This design was run with a modified .lib file in place of the original IHP SG13G2 PDK's. Gate delays, capacitances and power were changed (see the excerpt below), so these are not the results of the original IHP SG13G2. The PDK's .lef, .gds and wire RC files are unchanged.

$ cat config.mk
export PLATFORM = ihp-sg13g2
export DESIGN_NAME = acq_sequencer
export DESIGN_NICKNAME = d
export VERILOG_FILES = /design/src/rtl/acq_sequencer.sv
export SDC_FILE = /design/constraint.sdc
export NUM_CORES = 1
export LEC_CHECK = 0
export BUFFER_PORTS_ARGS = -buffer_cell sg13g2_buf_2
export CORE_ASPECT_RATIO = 1.2
export CORE_MARGIN = 24
export CORE_UTILIZATION = 40
export DETAILED_ROUTE_END_ITERATION = 8
export LIB_FILES = /design/modified/sg13g2_stdcell_typ_1p20V_25C.lib
export PLACE_DENSITY_LB_ADDON = 0.1
export SLEW_MARGIN = 20
export SYNTH_ARGS = -nofsm -noshare
export SYNTH_HDL_FRONTEND = slang
export SYNTH_SLANG_ARGS = --single-unit
$ cat constraint.sdc
create_clock -name clk -period 1.4 [get_ports clk]
set_input_delay 0.42 -clock clk [delete_from_list [all_inputs] [get_ports clk]]
set_output_delay 0.42 -clock clk [all_outputs]
set_load 0.02 [all_outputs]
$ cat src/rtl/acq_sequencer.sv
// Single-pixel-imaging acquisition sequencer: arms on START, latches one photon
// count per DMD pattern edge into memory, then streams stored counts back on READ.
module acq_sequencer #(
    parameter int unsigned N_PATTERNS  = 1000,
    parameter int unsigned CNT_W       = 16,
    parameter int unsigned ADDR_W      = 10,
    parameter int unsigned SYNC_STAGES = 2
) (
    input  logic              clk,
    input  logic              rst_n,
    input  logic              dmd_sig,
    input  logic [CNT_W-1:0]  cmd,
    input  logic              cmd_valid,
    input  logic [CNT_W-1:0]  cnt_in,
    output logic              cnt_clr,
    output logic              mem_we,
    output logic [ADDR_W-1:0] mem_waddr,
    output logic [CNT_W-1:0]  mem_wdata,
    output logic              mem_re,
    output logic [ADDR_W-1:0] mem_raddr,
    input  logic [CNT_W-1:0]  mem_rdata,
    output logic [CNT_W-1:0]  tx_data,
    output logic              busy,
    output logic              done
);

    typedef enum logic [2:0] {
        S_IDLE,
        S_ARM,
        S_ACQ,
        S_DONE,
        S_READ
    } state_t;

    // One extra index bit so the read index can reach N_PATTERNS even when
    // 2**ADDR_W == N_PATTERNS.
    localparam logic [ADDR_W:0] LAST_IDX = (ADDR_W + 1)'(N_PATTERNS - 1);
    localparam logic [ADDR_W:0] NUM_IDX  = (ADDR_W + 1)'(N_PATTERNS);

    state_t            state;
    logic [ADDR_W:0]   idx;
    logic [ADDR_W:0]   ridx;
    logic              sat_flag;
    logic              rd_cap;
    logic [SYNC_STAGES-1:0] sync_q;
    logic              dmd_prev;
    logic              dmd_edge;
    logic              sat_hit;
    logic              cmd_abort;
    logic              cmd_start;
    logic              cmd_read;

    function automatic logic [CNT_W-1:0] status(input logic sat, input logic [1:0] code);
        logic [CNT_W-1:0] s;
        s            = '0;
        s[CNT_W-1]   = sat;
        s[1:0]       = code;
        return s;
    endfunction

    always_ff @(posedge clk or negedge rst_n) begin
        if (!rst_n) begin
            sync_q   <= '0;
            dmd_prev <= 1'b0;
        end else begin
            sync_q   <= {sync_q[SYNC_STAGES-2:0], dmd_sig};
            dmd_prev <= sync_q[SYNC_STAGES-1];
        end
    end

    always_comb begin
        dmd_edge  = sync_q[SYNC_STAGES-1] & ~dmd_prev;
        sat_hit   = dmd_edge && (cnt_in == '1);
        cmd_abort = cmd_valid && (cmd == CNT_W'(0));
        cmd_start = cmd_valid && (cmd == CNT_W'(1));
        cmd_read  = cmd_valid && (cmd == CNT_W'(2));
    end

    always_ff @(posedge clk or negedge rst_n) begin
        if (!rst_n) begin
            state     <= S_IDLE;
            idx       <= '0;
            ridx      <= '0;
            sat_flag  <= 1'b0;
            rd_cap    <= 1'b0;
            cnt_clr   <= 1'b0;
            mem_we    <= 1'b0;
            mem_waddr <= '0;
            mem_wdata <= '0;
            mem_re    <= 1'b0;
            mem_raddr <= '0;
            tx_data   <= '0;
            busy      <= 1'b0;
            done      <= 1'b0;
        end else begin
            cnt_clr <= 1'b0;
            mem_we  <= 1'b0;
            mem_re  <= 1'b0;
            // mem_rdata is valid the cycle after mem_re, so capture one cycle later
            rd_cap  <= mem_re;

            if (cmd_abort) begin
                state   <= S_IDLE;
                busy    <= 1'b0;
                done    <= 1'b0;
                rd_cap  <= 1'b0;
                tx_data <= status(sat_flag, 2'd0);
            end else if (cmd_start && (state == S_IDLE || state == S_DONE)) begin
                state    <= S_ARM;
                idx      <= '0;
                sat_flag <= 1'b0;
                rd_cap   <= 1'b0;
                busy     <= 1'b1;
                done     <= 1'b0;
                tx_data  <= status(1'b0, 2'd1);
            end else begin
                case (state)
                    S_IDLE: begin
                        tx_data <= status(sat_flag, 2'd0);
                    end
                    S_ARM: begin
                        tx_data <= status(sat_flag, 2'd1);
                        if (dmd_edge) begin
                            cnt_clr <= 1'b1;
                            state   <= S_ACQ;
                        end
                    end
                    S_ACQ: begin
                        tx_data <= status(sat_flag | sat_hit, 2'd1);
                        if (dmd_edge) begin
                            mem_we    <= 1'b1;
                            mem_waddr <= idx[ADDR_W-1:0];
                            mem_wdata <= cnt_in;
                            cnt_clr   <= 1'b1;
                            idx       <= idx + 1'b1;
                            if (sat_hit)
                                sat_flag <= 1'b1;
                            if (idx == LAST_IDX) begin
                                state   <= S_DONE;
                                busy    <= 1'b0;
                                done    <= 1'b1;
                                tx_data <= status(sat_flag | sat_hit, 2'd2);
                            end
                        end
                    end
                    S_DONE: begin
                        tx_data <= status(sat_flag, 2'd2);
                        if (rd_cap) begin
                            tx_data <= mem_rdata;
                            ridx    <= (ADDR_W + 1)'(1);
                            state   <= S_READ;
                            done    <= 1'b0;
                        end else if (cmd_read && !mem_re) begin
                            mem_re    <= 1'b1;
                            mem_raddr <= '0;
                        end
                    end
                    S_READ: begin
                        if (rd_cap) begin
                            tx_data <= mem_rdata;
                            ridx    <= ridx + 1'b1;
                        end else if (cmd_read && !mem_re) begin
                            if (ridx < NUM_IDX) begin
                                mem_re    <= 1'b1;
                                mem_raddr <= ridx[ADDR_W-1:0];
                            end else begin
                                state   <= S_IDLE;
                                tx_data <= status(sat_flag, 2'd0);
                            end
                        end
                    end
                    default: begin
                        state <= S_IDLE;
                    end
                endcase
            end
        end
    end

endmodule

$ cat ihp-sg13g2_excerpts/config.mk
# From ihp-sg13g2/config.mk (excerpt)
# A value set with ?= is a default, which the design's own settings replace.
export DONT_USE_CELLS += \
sg13g2_lgcp_1 \
sg13g2_sighold \
sg13g2_slgcp_1 \
sg13g2_dfrbp_2
export MIN_ROUTING_LAYER    ?= Metal2
export MAX_ROUTING_LAYER    ?= Metal5
$ cat ihp-sg13g2_excerpts/tech.lef
# From ihp-sg13g2/lef/sg13g2_tech.lef (excerpt)
LAYER Metal1
  TYPE ROUTING ;
  DIRECTION HORIZONTAL ;
  PITCH 0.42 ;
  WIDTH 0.16 ;
END Metal1
LAYER Metal2
  TYPE ROUTING ;
  DIRECTION VERTICAL ;
  PITCH 0.48 ;
  WIDTH 0.20 ;
END Metal2
LAYER Metal3
  TYPE ROUTING ;
  DIRECTION HORIZONTAL ;
  PITCH 0.42 ;
  WIDTH 0.20 ;
END Metal3
LAYER Metal4
  TYPE ROUTING ;
  DIRECTION VERTICAL ;
  PITCH 0.48 ;
  WIDTH 0.20 ;
END Metal4
LAYER Metal5
  TYPE ROUTING ;
  DIRECTION HORIZONTAL ;
  PITCH 0.42 ;
  WIDTH 0.20 ;
END Metal5
# From ihp-sg13g2/lef/sg13g2_stdcell.lef (excerpt)
SITE CoreSite
  CLASS CORE ;
  SIZE 0.48 BY 3.78 ;
END CoreSite
$ cat ihp-sg13g2_excerpts/setRC.tcl
# From ihp-sg13g2/setRC.tcl (excerpt)
# Resistance in kohm and capacitance in pF, per um of wire. Final timing uses extracted values instead.
set_layer_rc -layer Metal2 -resistance 2.53519E-03 -capacitance 1.69121E-04
set_layer_rc -layer Metal3 -resistance 1.54329E-03 -capacitance 1.82832E-04
set_layer_rc -layer Metal4 -resistance 6.31424E-04 -capacitance 1.66454E-04
set_layer_rc -layer Metal5 -resistance 6.84051E-04 -capacitance 8.57431E-05
set_wire_rc -signal -resistance 2.07259E-03 -capacitance 1.73072E-04
set_wire_rc -clock -resistance 2.48603E-03 -capacitance 1.44812E-04
$ cat ihp-sg13g2_excerpts/modified/cells.lib
/* modified .lib (not the original values) */
/* An excerpt, not the whole library; the values are the modified ones that the flow read. Cells:
   for some kinds of gate, the type with the most total area after synthesis (run 1). Some cells of
   the worst setup path after layout (run 1) are included. Delay tables are given for some arcs of
   that path, cut to the rows and columns near its slews and loads. Where several tables fit an
   arc's edges, the slowest sets its delay; tables that set no delay on this path are left out.
   Further tables are examples, with their first few index points only. Everything else is left out.
   */
/* /design/modified/sg13g2_stdcell_typ_1p20V_25C.lib (modified) */
library (sg13g2_stdcell_typ_1p20V_25C) {
  delay_model : table_lookup;
  capacitive_load_unit (1,pf);
  leakage_power_unit : "1pW";
  time_unit : "1ns";
  voltage_unit : "1V";
  nom_voltage : 1.2;
  power_lut_template (POWER_7x7ds1) {
    variable_1 : input_transition_time;
    variable_2 : total_output_net_capacitance;
  }
  lu_table_template (TIMING_DELAY_7x7ds1) {
    variable_1 : input_net_transition;
    variable_2 : total_output_net_capacitance;
  }
  power_lut_template (passive_POWER_7x1ds1) {
    variable_1 : input_transition_time;
  }
  cell (sg13g2_a21o_1) {
    area : 12.7008;
    cell_leakage_power : 101.309;
    pin (X) {
      direction : "output";
      function : "((A1*A2)+B1)";
      max_capacitance : 0.3;
    }
    pin (A1) {
      direction : "input";
      capacitance : 0.00309804;
    }
    pin (A2) {
      direction : "input";
      capacitance : 0.00320037;
    }
    pin (B1) {
      direction : "input";
      capacitance : 0.00300006;
    }
  }
  cell (sg13g2_a22oi_1) {
    area : 10.8486;
    pin (Y) {
      direction : "output";
      function : "!((A1*A2)+(B1*B2))";
      max_capacitance : 0.3;
      timing () {
        related_pin : "A2";
        timing_sense : negative_unate;
        timing_type : combinational;
        when : "(A1 * B1)";
        cell_rise (TIMING_DELAY_7x7ds1) {
          index_1 ("0.0186, 0.0966");
          index_2 ("0.001, 0.0234, 0.039");
          values ( \
            "0.0552523, 0.172953, 0.253478", \
            "0.0822935, 0.203356, 0.284378" \
          );
        }
      }
    }
    pin (A1) {
      direction : "input";
      capacitance : 0.00353812;
    }
    pin (A2) {
      direction : "input";
      capacitance : 0.00352909;
    }
    pin (B1) {
      direction : "input";
      capacitance : 0.00346317;
    }
    pin (B2) {
      direction : "input";
      capacitance : 0.00343754;
    }
  }
  cell (sg13g2_and4_1) {
    area : 14.5152;
    cell_leakage_power : 154.947;
    pin (X) {
      direction : "output";
      function : "(A*B*C*D)";
      max_capacitance : 0.3;
      timing () {
        related_pin : "D";
        timing_sense : positive_unate;
        timing_type : combinational;
        cell_rise (TIMING_DELAY_7x7ds1) {
          index_1 ("0.174, 0.3294, 0.6408");
          index_2 ("0.001, 0.0234");
          values ( \
            "0.124177, 0.179799", \
            "0.145007, 0.202417", \
            "0.17612, 0.236727" \
          );
        }
      }
    }
    pin (A) {
      direction : "input";
      capacitance : 0.00248826;
    }
    pin (B) {
      direction : "input";
      capacitance : 0.00262058;
    }
    pin (C) {
      direction : "input";
      capacitance : 0.00261575;
    }
    pin (D) {
      direction : "input";
      capacitance : 0.00262411;
    }
  }
  cell (sg13g2_buf_1) {
    area : 7.2576;
    pin (X) {
      direction : "output";
      function : "A";
      max_capacitance : 0.3;
      timing () {
        related_pin : "A";
        timing_sense : positive_unate;
        timing_type : combinational;
        cell_rise (TIMING_DELAY_7x7ds1) {
          index_1 ("0.0186, 0.0966");
          index_2 ("0.001, 0.0234, 0.039");
          values ( \
            "0.0323056, 0.0749548, 0.103279", \
            "0.0539333, 0.0969982, 0.125369" \
          );
        }
      }
    }
    pin (A) {
      direction : "input";
      capacitance : 0.00196915;
    }
  }
  cell (sg13g2_buf_2) {
    area : 9.072;
    cell_leakage_power : 96.2189;
    pin (X) {
      direction : "output";
      function : "A";
      max_capacitance : 0.6;
    }
    pin (A) {
      direction : "input";
      capacitance : 0.00227876;
    }
  }
  cell (sg13g2_dfrbpq_1) {
    area : 48.9888;
    cell_leakage_power : 270.573;
    pin (Q) {
      direction : "output";
      function : "IQ";
      max_capacitance : 0.3;
      timing () {
        related_pin : "CLK";
        timing_sense : non_unate;
        timing_type : rising_edge;
        cell_rise (TIMING_DELAY_7x7ds1) {
          index_1 ("0.0186, 0.0966, 0.174");
          index_2 ("0.001, 0.0234");
          values ( \
            "0.0875347, 0.124071", \
            "0.108574, 0.145433", \
            "0.122949, 0.15974" \
          );
        }
      }
    }
    pin (CLK) {
      direction : "input";
      capacitance : 0.00310204;
      internal_power () {
        rise_power (passive_POWER_7x1ds1) {
          index_1 ("0.0186, 0.0966, 0.174");
          values ( \
            "0.0113782, 0.0109803, 0.0110075" \
          );
        }
      }
    }
    pin (D) {
      direction : "input";
      capacitance : 0.00158997;
    }
    pin (RESET_B) {
      direction : "input";
      capacitance : 0.00569706;
    }
    ff (IQ,IQN) {
      clear : "RESET_B'";
      clocked_on : "CLK";
      next_state : "D";
    }
  }
  cell (sg13g2_inv_1) {
    area : 5.4432;
    cell_leakage_power : 32.7617;
    pin (Y) {
      direction : "output";
      function : "!(A)";
      max_capacitance : 0.3;
      timing () {
        related_pin : "A";
        timing_sense : negative_unate;
        timing_type : combinational;
        cell_rise (TIMING_DELAY_7x7ds1) {
          index_1 ("0.0186, 0.0966, 0.174");
          index_2 ("0.001, 0.0234, 0.039");
          values ( \
            "0.0217986, 0.0899907, 0.135825", \
            "0.0422234, 0.135022, 0.182683", \
            "0.0524269, 0.170692, 0.223911" \
          );
        }
      }
    }
    pin (A) {
      direction : "input";
      capacitance : 0.00321154;
    }
  }
  cell (sg13g2_mux2_1) {
    area : 18.144;
    cell_leakage_power : 125.633;
    pin (X) {
      direction : "output";
      function : "(!S*A0)+(S*A1)";
      max_capacitance : 0.3;
      timing () {
        related_pin : "A0";
        timing_sense : positive_unate;
        timing_type : combinational;
        cell_rise (TIMING_DELAY_7x7ds1) {
          index_1 ("0.0186, 0.0966");
          index_2 ("0.001, 0.0234, 0.039");
          values ( \
            "0.043547, 0.0824729, 0.10694", \
            "0.0631221, 0.102231, 0.126752" \
          );
        }
      }
      internal_power () {
        related_pin : "S";
        rise_power (POWER_7x7ds1) {
          index_1 ("0.0186, 0.0966, 0.174");
          index_2 ("0.001, 0.0234");
          values ( \
            "0.0106198, 0.0110651", \
            "0.010513, 0.0109357", \
            "0.0104764, 0.0108163" \
          );
        }
      }
    }
    pin (A0) {
      direction : "input";
      capacitance : 0.00258591;
    }
    pin (A1) {
      direction : "input";
      capacitance : 0.00268269;
    }
    pin (S) {
      direction : "input";
      capacitance : 0.00469679;
    }
  }
  cell (sg13g2_nand2_1) {
    area : 7.2576;
    cell_leakage_power : 64.184;
    pin (Y) {
      direction : "output";
      function : "!(A*B)";
      max_capacitance : 0.3;
    }
    pin (A) {
      direction : "input";
      capacitance : 0.00320338;
    }
    pin (B) {
      direction : "input";
      capacitance : 0.00330571;
    }
  }
  cell (sg13g2_nand4_1) {
    area : 10.8864;
    pin (Y) {
      direction : "output";
      function : "!(A*B*C*D)";
      max_capacitance : 0.3;
      timing () {
        related_pin : "B";
        timing_sense : negative_unate;
        timing_type : combinational;
        cell_fall (TIMING_DELAY_7x7ds1) {
          index_1 ("0.0186, 0.0966");
          index_2 ("0.001, 0.0234, 0.039");
          values ( \
            "0.067662, 0.236738, 0.352955", \
            "0.0922493, 0.267164, 0.383951" \
          );
        }
      }
    }
    pin (A) {
      direction : "input";
      capacitance : 0.00318684;
    }
    pin (B) {
      direction : "input";
      capacitance : 0.00334148;
    }
    pin (C) {
      direction : "input";
      capacitance : 0.00336227;
    }
    pin (D) {
      direction : "input";
      capacitance : 0.00332927;
    }
  }
  cell (sg13g2_nor2b_1) {
    area : 9.072;
    cell_leakage_power : 67.7342;
    pin (Y) {
      direction : "output";
      function : "!(A+!B_N)";
      max_capacitance : 0.3;
      timing () {
        related_pin : "A";
        timing_sense : negative_unate;
        timing_type : combinational;
        cell_fall (TIMING_DELAY_7x7ds1) {
          index_1 ("0.0186, 0.0966");
          index_2 ("0.001, 0.0234");
          values ( \
            "0.0170546, 0.0574958", \
            "0.0336018, 0.0934346" \
          );
        }
      }
    }
    pin (A) {
      direction : "input";
      capacitance : 0.00248496;
    }
    pin (B_N) {
      direction : "input";
      capacitance : 0.00192604;
    }
  }
  cell (sg13g2_nor4_1) {
    area : 10.8864;
    pin (Y) {
      direction : "output";
      function : "!(A+B+C+D)";
      max_capacitance : 0.3;
      timing () {
        related_pin : "A";
        timing_sense : negative_unate;
        timing_type : combinational;
        cell_rise (TIMING_DELAY_7x7ds1) {
          index_1 ("0.0186, 0.0966");
          index_2 ("0.001, 0.0234, 0.039");
          values ( \
            "0.0903786, 0.29843, 0.441457", \
            "0.110106, 0.318765, 0.462154" \
          );
        }
      }
    }
    pin (A) {
      direction : "input";
      capacitance : 0.00253874;
    }
    pin (B) {
      direction : "input";
      capacitance : 0.00255255;
    }
    pin (C) {
      direction : "input";
      capacitance : 0.00252648;
    }
    pin (D) {
      direction : "input";
      capacitance : 0.0024077;
    }
  }
  cell (sg13g2_o21ai_1) {
    area : 9.072;
    cell_leakage_power : 63.32;
    pin (Y) {
      direction : "output";
      function : "!((A1+A2)*B1)";
      max_capacitance : 0.3;
      timing () {
        related_pin : "A1";
        timing_sense : negative_unate;
        timing_type : combinational;
        cell_rise (TIMING_DELAY_7x7ds1) {
          index_1 ("0.0186, 0.0966, 0.174");
          index_2 ("0.001, 0.0234, 0.039");
          values ( \
            "0.0561469, 0.187847, 0.278027", \
            "0.0800926, 0.215067, 0.305484", \
            "0.0956626, 0.238363, 0.329111" \
          );
        }
      }
      internal_power () {
        related_pin : "B1";
        rise_power (POWER_7x7ds1) {
          index_1 ("0.0186, 0.0966, 0.174");
          index_2 ("0.001, 0.0234");
          values ( \
            "0.00179519, 0.00233957", \
            "0.00163261, 0.00208938", \
            "0.00178979, 0.00193604" \
          );
        }
      }
    }
    pin (A1) {
      direction : "input";
      capacitance : 0.0034727;
    }
    pin (A2) {
      direction : "input";
      capacitance : 0.00344082;
    }
    pin (B1) {
      direction : "input";
      capacitance : 0.00330592;
    }
  }
  cell (sg13g2_or2_1) {
    area : 9.072;
    cell_leakage_power : 83.8734;
    pin (X) {
      direction : "output";
      function : "(A+B)";
      max_capacitance : 0.3;
      timing () {
        related_pin : "A";
        timing_sense : positive_unate;
        timing_type : combinational;
        cell_rise (TIMING_DELAY_7x7ds1) {
          index_1 ("0.0186, 0.0966");
          index_2 ("0.001, 0.0234");
          values ( \
            "0.040584, 0.0880855", \
            "0.0673419, 0.11522" \
          );
        }
      }
    }
    pin (A) {
      direction : "input";
      capacitance : 0.00234531;
    }
    pin (B) {
      direction : "input";
      capacitance : 0.00218226;
    }
  }
  cell (sg13g2_xor2_1) {
    area : 14.5152;
    cell_leakage_power : 120.131;
    pin (X) {
      direction : "output";
      function : "(A^B)";
      max_capacitance : 0.3;
      timing () {
        related_pin : "A";
        timing_sense : non_unate;
        timing_type : combinational;
        cell_rise (TIMING_DELAY_7x7ds1) {
          index_1 ("0.0186, 0.0966");
          index_2 ("0.001, 0.0234");
          values ( \
            "0.0610752, 0.198294", \
            "0.0908332, 0.232718" \
          );
        }
      }
    }
    pin (A) {
      direction : "input";
      capacitance : 0.00637725;
    }
    pin (B) {
      direction : "input";
      capacitance : 0.00570053;
    }
  }
}
# results with the modified .lib
; Yosys cells after proc, flatten, opt, wreduce, memory -nomap -nowiden
; Index checks and enable logic that the tools add are counted.
[op_classes]
addsub = 2
n_lt_le_gt_ge = 1
eq_ne = 25
mux = 63
bitwise = 5
reduce_logical = 29
[ops]
columns = op, count
row1 = 16-bit 2-to-1 mux, 6
row2 = 16-bit one-hot mux with 5 select lines, 1
row3 = 11-bit 2-to-1 mux, 5
row4 = 10-bit 2-to-1 mux, 5
row5 = 1-bit 2-to-1 mux, 30
row6 = 3-bit 2-to-1 mux, 9
row7 = "4-bit != test, second input constant", 6
row8 = "11-bit by 1-bit adder with 11-bit output, second input constant", 2
row9 = 11-bit one-hot mux with 2 select lines, 1
row10 = 10-bit one-hot mux with 2 select lines, 1
row11 = "16-bit by 1-bit == test with 1-bit output, second input constant", 1
row12 = "16-bit == test, second input constant", 1
row13 = "16-bit by 2-bit == test with 1-bit output, second input constant", 1
row14 = 16-bit logical NOT, 1
row15 = 8-bit AND reduction, 2
row16 = 3-bit one-hot mux with 5 select lines, 1
row17 = "2-bit != test, second input constant", 6
row18 = 4-bit AND reduction, 3
row19 = "11-bit by 10-bit == test with 1-bit output, second input constant", 1
row20 = "11-bit by 10-bit less-than comparator with 1-bit output, second input constant", 1
row21 = "5-bit != test, second input constant", 2
row22 = 3-bit AND reduction, 3
row23 = 3-bit nonzero test, 3
row24 = 2-bit nonzero test, 4
row25 = 19 further kinds, 29
[word_totals]
ff_bits = 87
in_bits = 52
out_inout_bits = 57
word_cells = 141

; Longest topological paths before layout
; Gate-level depths: netlist (run 1).
[depth]
ltp_word = 8
ltp_mapped = 9
depth_no_buf = 6

; Worst setup path after synthesis (run 1)
; OpenSTA, ideal clock, no wires.
[synth_path]
path_kind = input port to flip-flop
from = in cmd[14]
to = reg idx[3]
setup_ns = 0.066
arrival_ns = 1.205
required_ns = 1.334
setup_slack_ns = 0.128
path_stages = 6
path_buffers = 0
path_cell_list = nor4_2 > nor2b_2 > nand4_1 > and2_1 > a21o_1 > a21o_1
[synth_between]
elab_chain_cells = 5
word_cells_on_any_way = 10
classes_between = eq/ne (1) / mux (1) / bitwise (1) / reduce/logical (7)
[synth_rtl]
columns = element, line_no
row1 = start: declaration, 12  ; input logic [CNT_W-1:0] cmd,
row2 = 16-bit by 1-bit == test with 1-bit output, 75  ; cmd_start = cmd_valid && (cmd == CNT_W'(1));
row3 = 1-bit logical AND, 75
row4 = 1-bit logical AND, 108  ; end else if (cmd_start && (state == S_IDLE || state == S_DONE)) begin
row5 = 2-bit nonzero test (no source line), --
row6 = 3-bit AND reduction (no source line), --
row7 = end signal: assignment, 135  ; idx <= idx + 1'b1;
row8 = end: declaration, 41  ; logic [ADDR_W:0] idx;
; Parallel ways exist; a longest one is shown, timed or not.
; A chain may end at the register's enable or synchronous reset.

; Final worst setup path (run 1)
[layout_path]
from = in cmd[5]
to = reg tx_data[10]
[layout_between]
elab_chain_cells = 5
word_cells_on_any_way = 14
classes_between = eq/ne (4) / mux (2) / reduce/logical (8)
[layout_rtl]
columns = element, line_no
row1 = 16-bit by 1-bit == test with 1-bit output / 16-bit by 2-bit == test with 1-bit output (equally long branches), "75, 76"
row2 = 1-bit logical AND (on tied branches), "75, 76"
row3 = 1-bit logical AND (on tied branches), "108, 162"
row4 = "5-bit != test (no source line), or another cell as far along", --
row5 = 3-bit AND reduction (no source line) / 16-bit 2-to-1 mux (equally long branches), --
row6 = end signal: assignment, 107  ; tx_data <= status(sat_flag, 2'd0);
row7 = end signal: assignment, 115  ; tx_data <= status(1'b0, 2'd1);
row8 = end signal: assignment, 119  ; tx_data <= status(sat_flag, 2'd0);
row9 = end: declaration, 22  ; output logic [CNT_W-1:0] tx_data,
; Parallel ways exist; a longest one is shown, timed or not.

; Cells and area after synthesis (run 1), for the excerpt's cell types
[synth_cell_usage]
columns = lib_cell, count, total_area_um2
row1 = dfrbpq_1, 87, 4262.0
row2 = o21ai_1, 60, 544.3
row3 = mux2_1, 26, 471.7
row4 = nand2_1, 45, 326.6
row5 = a21o_1, 19, 241.3
row6 = nor2b_1, 20, 181.4
row7 = and4_1, 8, 116.1
row8 = nand4_1, 9, 98.0
row9 = buf_2, 9, 81.6
row10 = buf_1, 10, 72.6
row11 = nor4_1, 6, 65.3
row12 = inv_1, 10, 54.4
row13 = or2_1, 4, 36.3
row14 = a22oi_1, 2, 21.7
row15 = xor2_1, 1, 14.5
row16 = types not in the excerpt (16), 85, 838.3
row17 = all cells, 401, 7426.3

; Slew, load and delay along the final worst setup path (run 1)
; With extracted wires. A load is pins plus wire; the timer also models wire resistance, so a delay can differ from the table's value at that load.
[layout_launch]
path_kind = input port to flip-flop
input_arrival_ns = 0.4200
[layout_arcs]
columns = lib_cell, arc, edge_in_out, wire_delay_in_ns, input_transition_ns, output_load_pF, arc_delay_ns, out_arrival_ns
row1 = buf_2, A->X, fall->fall, 0.0001, 0.0001, 0.0128, 0.0443, 0.4643
row2 = nor4_1, A->Y, fall->rise, 0.0002, 0.0203, 0.0124, 0.1962, 0.6607
row3 = and4_1, D->X, rise->rise, 0.0002, 0.1994, 0.0152, 0.1630, 0.8239
row4 = nand4_1, B->Y, rise->fall, 0.0002, 0.0569, 0.0042, 0.1047, 0.9287
row5 = a22oi_1, A2->Y, fall->rise, 0.0000, 0.0859, 0.0082, 0.1172, 1.0459
row6 = buf_2, A->X, rise->rise, 0.0001, 0.0948, 0.0262, 0.0855, 1.1315
row7 = buf_1, A->X, rise->rise, 0.0005, 0.0419, 0.0232, 0.0810, 1.2130
row8 = nor2b_1, A->Y, rise->fall, 0.0003, 0.0657, 0.0050, 0.0362, 1.2495
row9 = a21o_1, B1->X, fall->fall, 0.0000, 0.0240, 0.0035, 0.0896, 1.3392
[layout_path_end]
arrival_ns = 1.3392
required_ns = 1.5092
setup_slack_ns = 0.1700

# results with the modified .lib
==> results of run 1 <==
final timing paths:
| check | endpoint | from |
|---|---|---|
| worst max-delay path | tx_data[10] | cmd[5] |
| worst min-delay path | sync_q[1] | sync_q[0] |
| worst max register to register | tx_data[10] | ridx[6] |
| worst min register to register | sync_q[1] | sync_q[0] |
| max in group asynchronous | mem_wdata[1] | rst_n |
| min in group asynchronous | mem_we | rst_n |
metal layers:
metal	GRT usage	vias to the layer above	wire, um
Metal4	0.000260	0	170
Metal2	0.161	1555	8680
Metal3	0.103	47	7140
Metal5	0	-	0
Metal1	-	1821	-
cell type report:
cell class,count,share of cell area
Clock buffer,26,0.0926
Timing Repair Buffer,163,0.147
Multi-Input combinational cell,283,0.307
Inverter,10,0.00573
Sequential cell,87,0.448
sequential cells by signal, summed over array words and instances, names as in the netlist, 2 cells and up:
name and cells:
state 3, idx 11, mem_waddr 10, ridx 11, tx_data 16, mem_wdata 16
sync_q 2, mem_raddr 10
power groups by stage:
| stage | Clock, mW | Sequential (mW) | Combinational, mW |
|---|---|---|---|
| final | 3.83 | 4.12 | 1.20 |
| after floorplan | 0 | 4.25 | 0.562 |
| after detailed placement | 0 | 4.14 | 1.22 |
| after CTS | 3.87 | 4.13 | 1.22 |
| after global routing | 3.97 | 4.16 | 1.30 |
| after global placement | 0 | 4.14 | 1.21 |
metrics by stage:
stage               hold WS, ns  total power, mW
global placement          0.103             5.35
CTS                      0.0920             9.22
floorplan                 0.102             4.82
detailed placement        0.105             5.36
global route              0.110             9.43
finish                    0.108             9.16
worst reg2reg max path: cells and delay by family, from the launching register on:
kind                   cells  stage delay (ns)
DFF                        1             0.14
and+or+nand+nor            3             0.31
buffers and inverters      2             0.17
AOI/OAI and AO/OA          3             0.39
logic make-up (layout without fill, tap and decap cells):
| group | after synthesis | count (layout) | synth area share |
|---|---|---|---|
| simple gates | 158 | 158 | 0.196 |
| xor+xnor | 1 | 1 | 0.00195 |
| flops | 87 | 87 | 0.574 |
| compound gates | 98 | 98 | 0.131 |
| buf+inv | 31 | 199 | 0.0332 |
| mux | 26 | 26 | 0.0635 |
cells in the mapped netlist (all sizes together):
| cell type | n | share of area |
|---|---|---|
| or3 | 2 | 0.0034 |
| inv | 10 | 0.0073 |
| nand3 | 14 | 0.017 |
| nand2 | 45 | 0.044 |
| or2 | 4 | 0.0049 |
| and4 | 8 | 0.016 |
| a221oi | 2 | 0.0039 |
| dfrbpq | 87 | 0.57 |
| nor4 | 8 | 0.015 |
| mux2 | 26 | 0.064 |
| or4 | 1 | 0.0020 |
| a22oi | 2 | 0.0029 |
| and3 | 2 | 0.0034 |
| nor3 | 7 | 0.0095 |
| buf | 21 | 0.026 |
| nand4 | 9 | 0.013 |
| xor2 | 1 | 0.0020 |
| nor2 | 21 | 0.021 |
| nand3b | 5 | 0.0086 |
| a21o | 19 | 0.032 |
| a21oi | 15 | 0.018 |
| o21ai | 60 | 0.073 |
| nand2b | 6 | 0.0073 |
| nor2b | 21 | 0.026 |
| and2 | 5 | 0.0061 |
==> results.yml, run 1 <==
sta:
  setup_ws_ns: 0.170
  worst_pin_slew_ns: 0.236
  rsz0062_at_grt: "false"
  max_freq_mhz: 813
  finalSetupViolCount: 0
  drv_fanout: 1
  min_period_ns: 1.23
  hold_viol: 0
  fin_crit_sh: 0.879
  finClkSkew_ns: 0.0133
  slew_viol_final: 0
  setup_tns_ns: 0
  slew_headroom: 0.906
floorplan:
  rows: 38
  taps: 0
  fp.dieH_um: 197
  io_pins: 109
  start_util: 0.416
  die_w_um: 172
  die-area_um2: 34000
  core_area_um2: 17900
power:
  p_leak_nw: 455
  vdd_drop_max_mv: 18.7
  switchingPower_mw: 1.47
  power_frac_seq: 0.450
  clock_power_share: 0.418
  powerDensity_nw_per_um2: 963
  p_sw_frac: 0.161
  pwr-share-comb: 0.131
  p_int_mw: 7.68
clock_network:
  clk_latency_ns: 0.18
  cts.sinks: 87
  cts-hold-fix-buffers: 0
  cts_setup_buffers: 0
  numCtsBuffers: 17
  cts_tree: "built"
  clockRootBuffer: "buf_8"
  cts_resized: 0
  clk_path_buf_depth: 2
  htreeDepth: 4
  clkTransAtPathRegs_ns: 0.02
flow_run:
  drv_cap: 0
critical_path:
  arrival_ns: 1.34
  worst_path_max_delay_cell: "nor4_1"
  r2r.worst_path.cells: 8
  critPathLaunchType: "primary input"
  crit_buf_inv: 3
  cp_data_required_time_ns: 1.51
  crit_family: "simple AND/OR/NAND/NOR gates"
  path_depth: 9
  r2r_setup_slack_ns: 0.34
  critPathCaptureType: "flip-flop"
  worstSetupPathType: "primary input to flip-flop"
  cpPeakStageDelay_ns: 0.20
  cp_max_fo: 6
  cp_cell_sequence: "buf_2 -> nor4_1 -> and4_1 -> nand4_1 -> a22oi_1 -> buf_2 -> buf_1 -> nor2b_1 -> a21o_1"
  cp_common_cell: "buf_2"
detailed_routing:
  post-route-drc-count: 0
  drt_iter0_drc: 147
  drt_wl_total_mm: 16.0
  dr.pass1.iters: 4
  vias: 3423
  viasPerCell: 6.02
  ant_nets: 0
  routedWlPerCell_um: 28.1
placement:
  place_inst: 543
  routabilityCongestion: 0.573
  dp_hpwl_mm: 13.0
  port_buffers: 108
  dp_slack_ns: 0.00124
  place_area_um2: 8630
finish:
  final_cell_mix: "buf_2 (116), dfrbpq_1 (87), o21ai_1 (60)"
  syn_to_final_growth_pct: 28.0
  n_fill_cell: 1002
  final_core_util: 0.532
  multi_input_area_um2: 2920
  diodes: 0
  final_cells: 569
  finish.instance_area_um2: 9510
  drive_gt1_frac: 0.257
  seq_area_um2: 4260
  nNetsFinal: 614
  final_common_cell: "buf_2"
logic_synthesis:
  syn_area_um2: 7430
  syn_area_per_cell_um2: 18.5
  ys_warn_count: 1
  syn-num-nets: 453
  synth-seq-cells: 87
  synthCells: 401
  yosys.cell_types.count: 31
  ys_seq_area_frac: 0.574
worst_hold_path:
  holdPathStages: 0
  worstHoldPathType: "flip-flop to flip-flop"
global_route:
  antenna_found_initial: 0
  grtUsageTotal: 0.0647
  grt_pass1_vias: 3595
  grt_pass1_wl_mm: 24.6
  grt_max_degree: 17
  grt_overflow: 0
status:
  status: "complete, but fails checks"
  violations: "max-fanout violations"
(Power assumes the default switching activity.)
==> run 2, diff against run 1 <==
- CORE_MARGIN: 24 -> unset
# results with the modified .lib
==> results.yml, run 2 (same netlist as run 1, synthesis figures left out) <==
clock_network:
  clkTransAtPathRegs_ns: 0.02
  cts-hold-fix-buffers: 0
  clockRootBuffer: "buf_8"
  cts.sinks: 87
  numCtsBuffers: 17
  clk_path_buf_depth: 2
  cts_tree: "built"
  clk_latency_ns: 0.18
  htreeDepth: 4
  cts_resized: 0
  cts_setup_buffers: 0
critical_path:
  timing.rr.start: "ridx[6]"
  r2r.worst_path.cells: 8
  r2r_setup_slack_ns: 0.34
  cp_data_required_time_ns: 1.49
  cp_max_fo: 8
  r2r_end: "tx_data[5]"
  arrival_ns: 1.33
  critPathCaptureType: "flip-flop"
  critPathLaunchType: "primary input"
  worstSetupPathType: "primary input to flip-flop"
sta:
  worst_hold_slack_ns: 0.108
  min_period_ns: 1.23
  worst_pin_slew_ns: 0.268
  drv_fanout: 1
  fin_crit_sh: 0.882
  hold_viol: 0
  setup_tns_ns: 0
  finClkSkew_ns: 0.0170
  slew_headroom: 0.893
  finalSetupViolCount: 0
  slew_viol_final: 0
  max_freq_mhz: 810
  rsz0062_at_grt: "false"
power:
  p_int_mw: 7.68
  clock_power_share: 0.417
  p_sw_frac: 0.158
  p_leak_nw: 479
  switchingPower_mw: 1.45
  pwr-share-comb: 0.130
  power_frac_seq: 0.453
  vdd_drop_max_mv: 12.6
  powerDensity_nw_per_um2: 962
placement:
  port_buffers: 108
  dp_hpwl_mm: 12.2
  routabilityCongestion: 0.546
global_route:
  grt_pass1_wl_mm: 23.7
  grtUsageTotal: 0.0715
  grt_pass1_vias: 3508
  grt_max_degree: 17
  grt_overflow: 0
  antenna_found_initial: 0
floorplan:
  start_util: 0.407
  core_area_um2: 18300
  die-area_um2: 29400
  taps: 0
  io_pins: 109
  rows: 39
  fp.dieH_um: 184
  die_w_um: 159
detailed_routing:
  vias: 3370
  dr.pass1.iters: 4
  ant_nets: 0
  viasPerCell: 5.96
  drt_wl_total_mm: 15.3
  drt_iter0_drc: 192
  routedWlPerCell_um: 27.0
  post-route-drc-count: 0
finish:
  drive_gt1_frac: 0.262
  final_core_util: 0.519
  nNetsFinal: 610
  reg_top3: "mem_wdata x16, tx_data x16"
  diodes: 0
  final_cell_mix: "buf_2 (118), dfrbpq_1 (87), o21ai_1 (60)"
  final_common_cell: "buf_2"
  syn_to_final_growth_pct: 27.7
worst_hold_path:
  hp-start: "sync_q[0]"
  holdPathStages: 0
  worstHoldPathType: "flip-flop to flip-flop"
  min_to: "sync_q[1]"
flow_run:
  drv_cap: 0
status:
  status: "complete, but fails checks"
  violations: "max-fanout violations"
-- run 2: power groups by stage --
stage	combinational (mW)	clock [mW]	sequential, mW
after detailed placement	1.19	0	4.15
after CTS	1.20	3.85	4.14
final	1.19	3.80	4.13
after global routing	1.28	3.97	4.16
after global placement	1.19	0	4.15
after floorplan	0.562	0	4.25
-- run 2: through the flow --
stage	area [um2]	setup slack, ns	power [mW]	std cells
after floorplan	7430	0.128	4.82	401
after global placement	8600	0.0261	5.34	539
after detailed placement	8600	0.00270	5.35	539
after CTS	9480	0.172	9.19	565
after global routing	9480	0.0471	9.41	565
final	9480	0.165	9.12	565
-- run 2: final cells by class --
| cell class | instances | area (um2) |
|---|---|---|
| Timing Repair Buffer | 159 | 1370 |
| Inverter | 10 | 54.4 |
| Sequential cell | 87 | 4260 |
| Fill cell | 1035 | 8770 |
| Multi-Input combinational cell | 283 | 2920 |
| Clock buffer | 26 | 880 |
-- run 2: worst max-delay path by stage --
| stage | startpoint | cells after the start | end | slack, ns |
|---|---|---|---|---|
| 2_1_floorplan | cmd[14] | 6 | idx[3] | 0.13 |
| 3_3_place_gp | cmd[5] | 10 | idx[8] | 0.03 |
| 3_5_place_dp | cmd[5] | 9 | tx_data[7] | 0.003 |
| 4_1_cts | cmd[5] | 10 | idx[4] | 0.17 |
| 5_1_grt | cmd[5] | 10 | idx[4] | 0.05 |
| 6_report | cmd[5] | 10 | idx[4] | 0.17 |
-- run 2: critical path: stages --
cell	delay, ns
buf_2	0.04
nor4_1	0.18
nand4_1	0.14
buf_1	0.08
o21ai_1	0.10
buf_2	0.08
buf_1	0.10
nor2_1	0.05
o21ai_1	0.08
o21ai_1	0.06
-- run 2: metal layers --
layer   track usage  up-vias  routed length, um
Metal1            -     1808                  -
Metal3        0.109       38               6500
Metal4            0        0                154
Metal5            0        -                  0
Metal2        0.188     1524               8630
==> run 3, diff against run 2 <==
- ABC_AREA: unset -> 1
- CORE_MARGIN: unset -> 20
# results with the modified .lib
==> results.yml, run 3 <==
status:
  status: "complete, but fails checks"
  violations: "max-fanout violations"
logic_synthesis:
  syn_area_per_cell_um2: 16.0
  syn-num-nets: 512
  synthTopCellsByArea: "dfrbpq_1 (58%), nand2_1 (7.4%), o21ai_1 (5.9%)"
  ys_seq_area_frac: 0.578
  synthCells: 460
  yosysMostFrequentCell: "dfrbpq_1"
  synth_commonest_cells: "dfrbpq_1 (87), nand2_1 (75), inv_1 (67)"
  yosys.cell_types.count: 28
  ys_warn_count: 1
  syn_area_um2: 7380
  yosys.area.top_type: "dfrbpq_1"
  synth-seq-cells: 87
  synth_top_area_frac: 0.578
  synth_top_flop_cell: "dfrbpq_1"
clock_network:
  clkTransAtPathRegs_ns: 0.02
  cts-hold-fix-buffers: 0
  numCtsBuffers: 17
  clockRootBuffer: "buf_8"
  clk_path_buf_depth: 2
  clk_latency_ns: 0.17
  cts_resized: 0
  htreeDepth: 4
  cts.sinks: 87
  cts_tree: "built"
  cts_setup_buffers: 0
power:
  p_leak_nw: 441
  power_frac_seq: 0.439
  switchingPower_mw: 1.74
  p_sw_frac: 0.179
  clock_power_share: 0.392
  p_int_mw: 7.98
  pwr-share-comb: 0.170
  powerDensity_nw_per_um2: 1020
  vdd_drop_max_mv: 25.2
floorplan:
  die-area_um2: 30900
  fp.dieH_um: 189
  die_w_um: 164
  io_pins: 109
  taps: 0
  start_util: 0.416
  core_area_um2: 17700
  rows: 38
critical_path:
  worstSetupPathType: "primary input to flip-flop"
  cp_data_required_time_ns: 1.50
  r2r_end: "tx_data[13]"
  arrival_ns: 1.25
  r2r.worst_path.cells: 10
  cp_max_fo: 8
  critPathCaptureType: "flip-flop"
  timing.rr.start: "state[0]"
  critPathLaunchType: "primary input"
  r2r_setup_slack_ns: 0.29
detailed_routing:
  vias: 3354
  routedWlPerCell_um: 23.6
  drt_iter0_drc: 118
  ant_nets: 0
  dr.pass1.iters: 4
  post-route-drc-count: 0
  drt_wl_total_mm: 14.9
  viasPerCell: 5.32
sta:
  worst_pin_slew_ns: 0.214
  rsz0062_at_grt: "false"
  fin_crit_sh: 0.818
  min_period_ns: 1.15
  setup_tns_ns: 0
  max_freq_mhz: 873
  slew_viol_final: 0
  drv_fanout: 1
  hold_viol: 0
  finalSetupViolCount: 0
  finClkSkew_ns: 0.00437
  slew_headroom: 0.915
worst_hold_path:
  holdPathStages: 0
  worstHoldPathType: "flip-flop to flip-flop"
  min_to: "sync_q[1]"
  hp-start: "sync_q[0]"
finish:
  final_cell_mix: "buf_2 (111), dfrbpq_1 (87), nand2_1 (75)"
  n_fill_cell: 1033
  final_common_cell: "buf_2"
  final_cells: 630
  reg_top3: "mem_wdata x16, tx_data x16"
  syn_to_final_growth_pct: 28.7
  drive_gt1_frac: 0.243
  diodes: 0
  nNetsFinal: 675
flow_run:
  drv_cap: 0
global_route:
  grt_overflow: 0
  grt_max_degree: 17
  grt_pass1_vias: 3586
  grt_pass1_wl_mm: 23.3
  grtUsageTotal: 0.0666
  antenna_found_initial: 0
placement:
  dp_hpwl_mm: 12.2
  place_inst: 604
  port_buffers: 108
  routabilityCongestion: 0.550
==> run 3: cell types whose count changed in the layout (fill, tap and decap cells not counted), moves of 9 or more <==
| cell | previous run | this run |
|---|---|---|
| nor2_1 | 21 | 54 |
| nor2b_1 | 20 | 11 |
| inv_1 | 10 | 67 |
| nor3_1 | 6 | 27 |
| nand2_1 | 45 | 75 |
| o21ai_1 | 60 | 48 |
| mux2_1 | 26 | 14 |
| a21o_1 | 19 | 2 |
==> run 3: routing by layer <==
metal / share of wire / wire [um] / track usage
Metal4: 0.0093 / 139 / 0
Metal5: 0.00067 / 10 / 0
Metal2: 0.58 / 8660 / 0.172
Metal3: 0.41 / 6090 / 0.101
==> run 3: how the worst max path moves through the flow <==
stage,from,to,slack (ns),cells after the start
after floorplan,cmd[4],idx[9],0.20,9
after global placement,cmd[4],tx_data[7],0.1,11
after detailed placement,cmd[4],tx_data[14],0.06,11
after CTS,cmd[4],idx[9],0.25,10
after global routing,cmd[4],tx_data[14],0.14,11
final,cmd[4],tx_data[13],0.25,11
==> run 3: worst max-delay path: stages <==
cell and delay [ns]:
buf_2 0.04, nor2_1 0.05, nand2_1 0.07, nor2_2 0.05
nand2_1 0.08, nor2_2 0.06, buf_1 0.10, nor2_1 0.07
a21oi_2 0.11, buf_1 0.13, o21ai_1 0.06
==> run 3: layout make-up <==
cell class | count | area, um2 | share of cell area
multi-input cells | 294 | 2650 | 0.280
flip-flops and latches | 87 | 4260 | 0.449
inverters | 69 | 379 | 0.0399
repair buffers | 154 | 1320 | 0.139
clock buffers | 26 | 880 | 0.0927
==> run 3: cell families (layout without fill, tap and decap cells) <==
logic type / Yosys count / count (layout) / share of synthesized area
XOR/XNOR: 3 / 3 / 0.00590
flip-flops: 87 / 87 / 0.578
AND/OR/NAND/NOR: 208 / 208 / 0.231
multiplexers: 14 / 14 / 0.0344
AO/OA/AOI/OAI: 69 / 69 / 0.0883
buffers and inverters: 79 / 249 / 0.0622
==> run 3: through the flow <==
step	setup slack, ns	hold slack, ns	cell area [um2]	util	total power, mW
floorplan	0.199	0.102	7380	-	5.21
global placement	0.0952	0.103	8610	0.486	5.93
detailed placement	0.0628	0.102	8610	0.486	5.95
CTS	0.250	0.105	9490	0.536	9.80
global route	0.140	0.113	9490	0.536	10.0
finish	0.255	0.105	9490	0.536	9.72
==> run 3: power groups by stage <==
stage	combinational (mW)	clock [mW]	sequential, mW
after floorplan	0.764	0	4.45
after global placement	1.65	0	4.28
after detailed placement	1.66	0	4.29
after CTS	1.67	3.85	4.27
after global routing	1.80	3.95	4.31
final	1.65	3.81	4.26
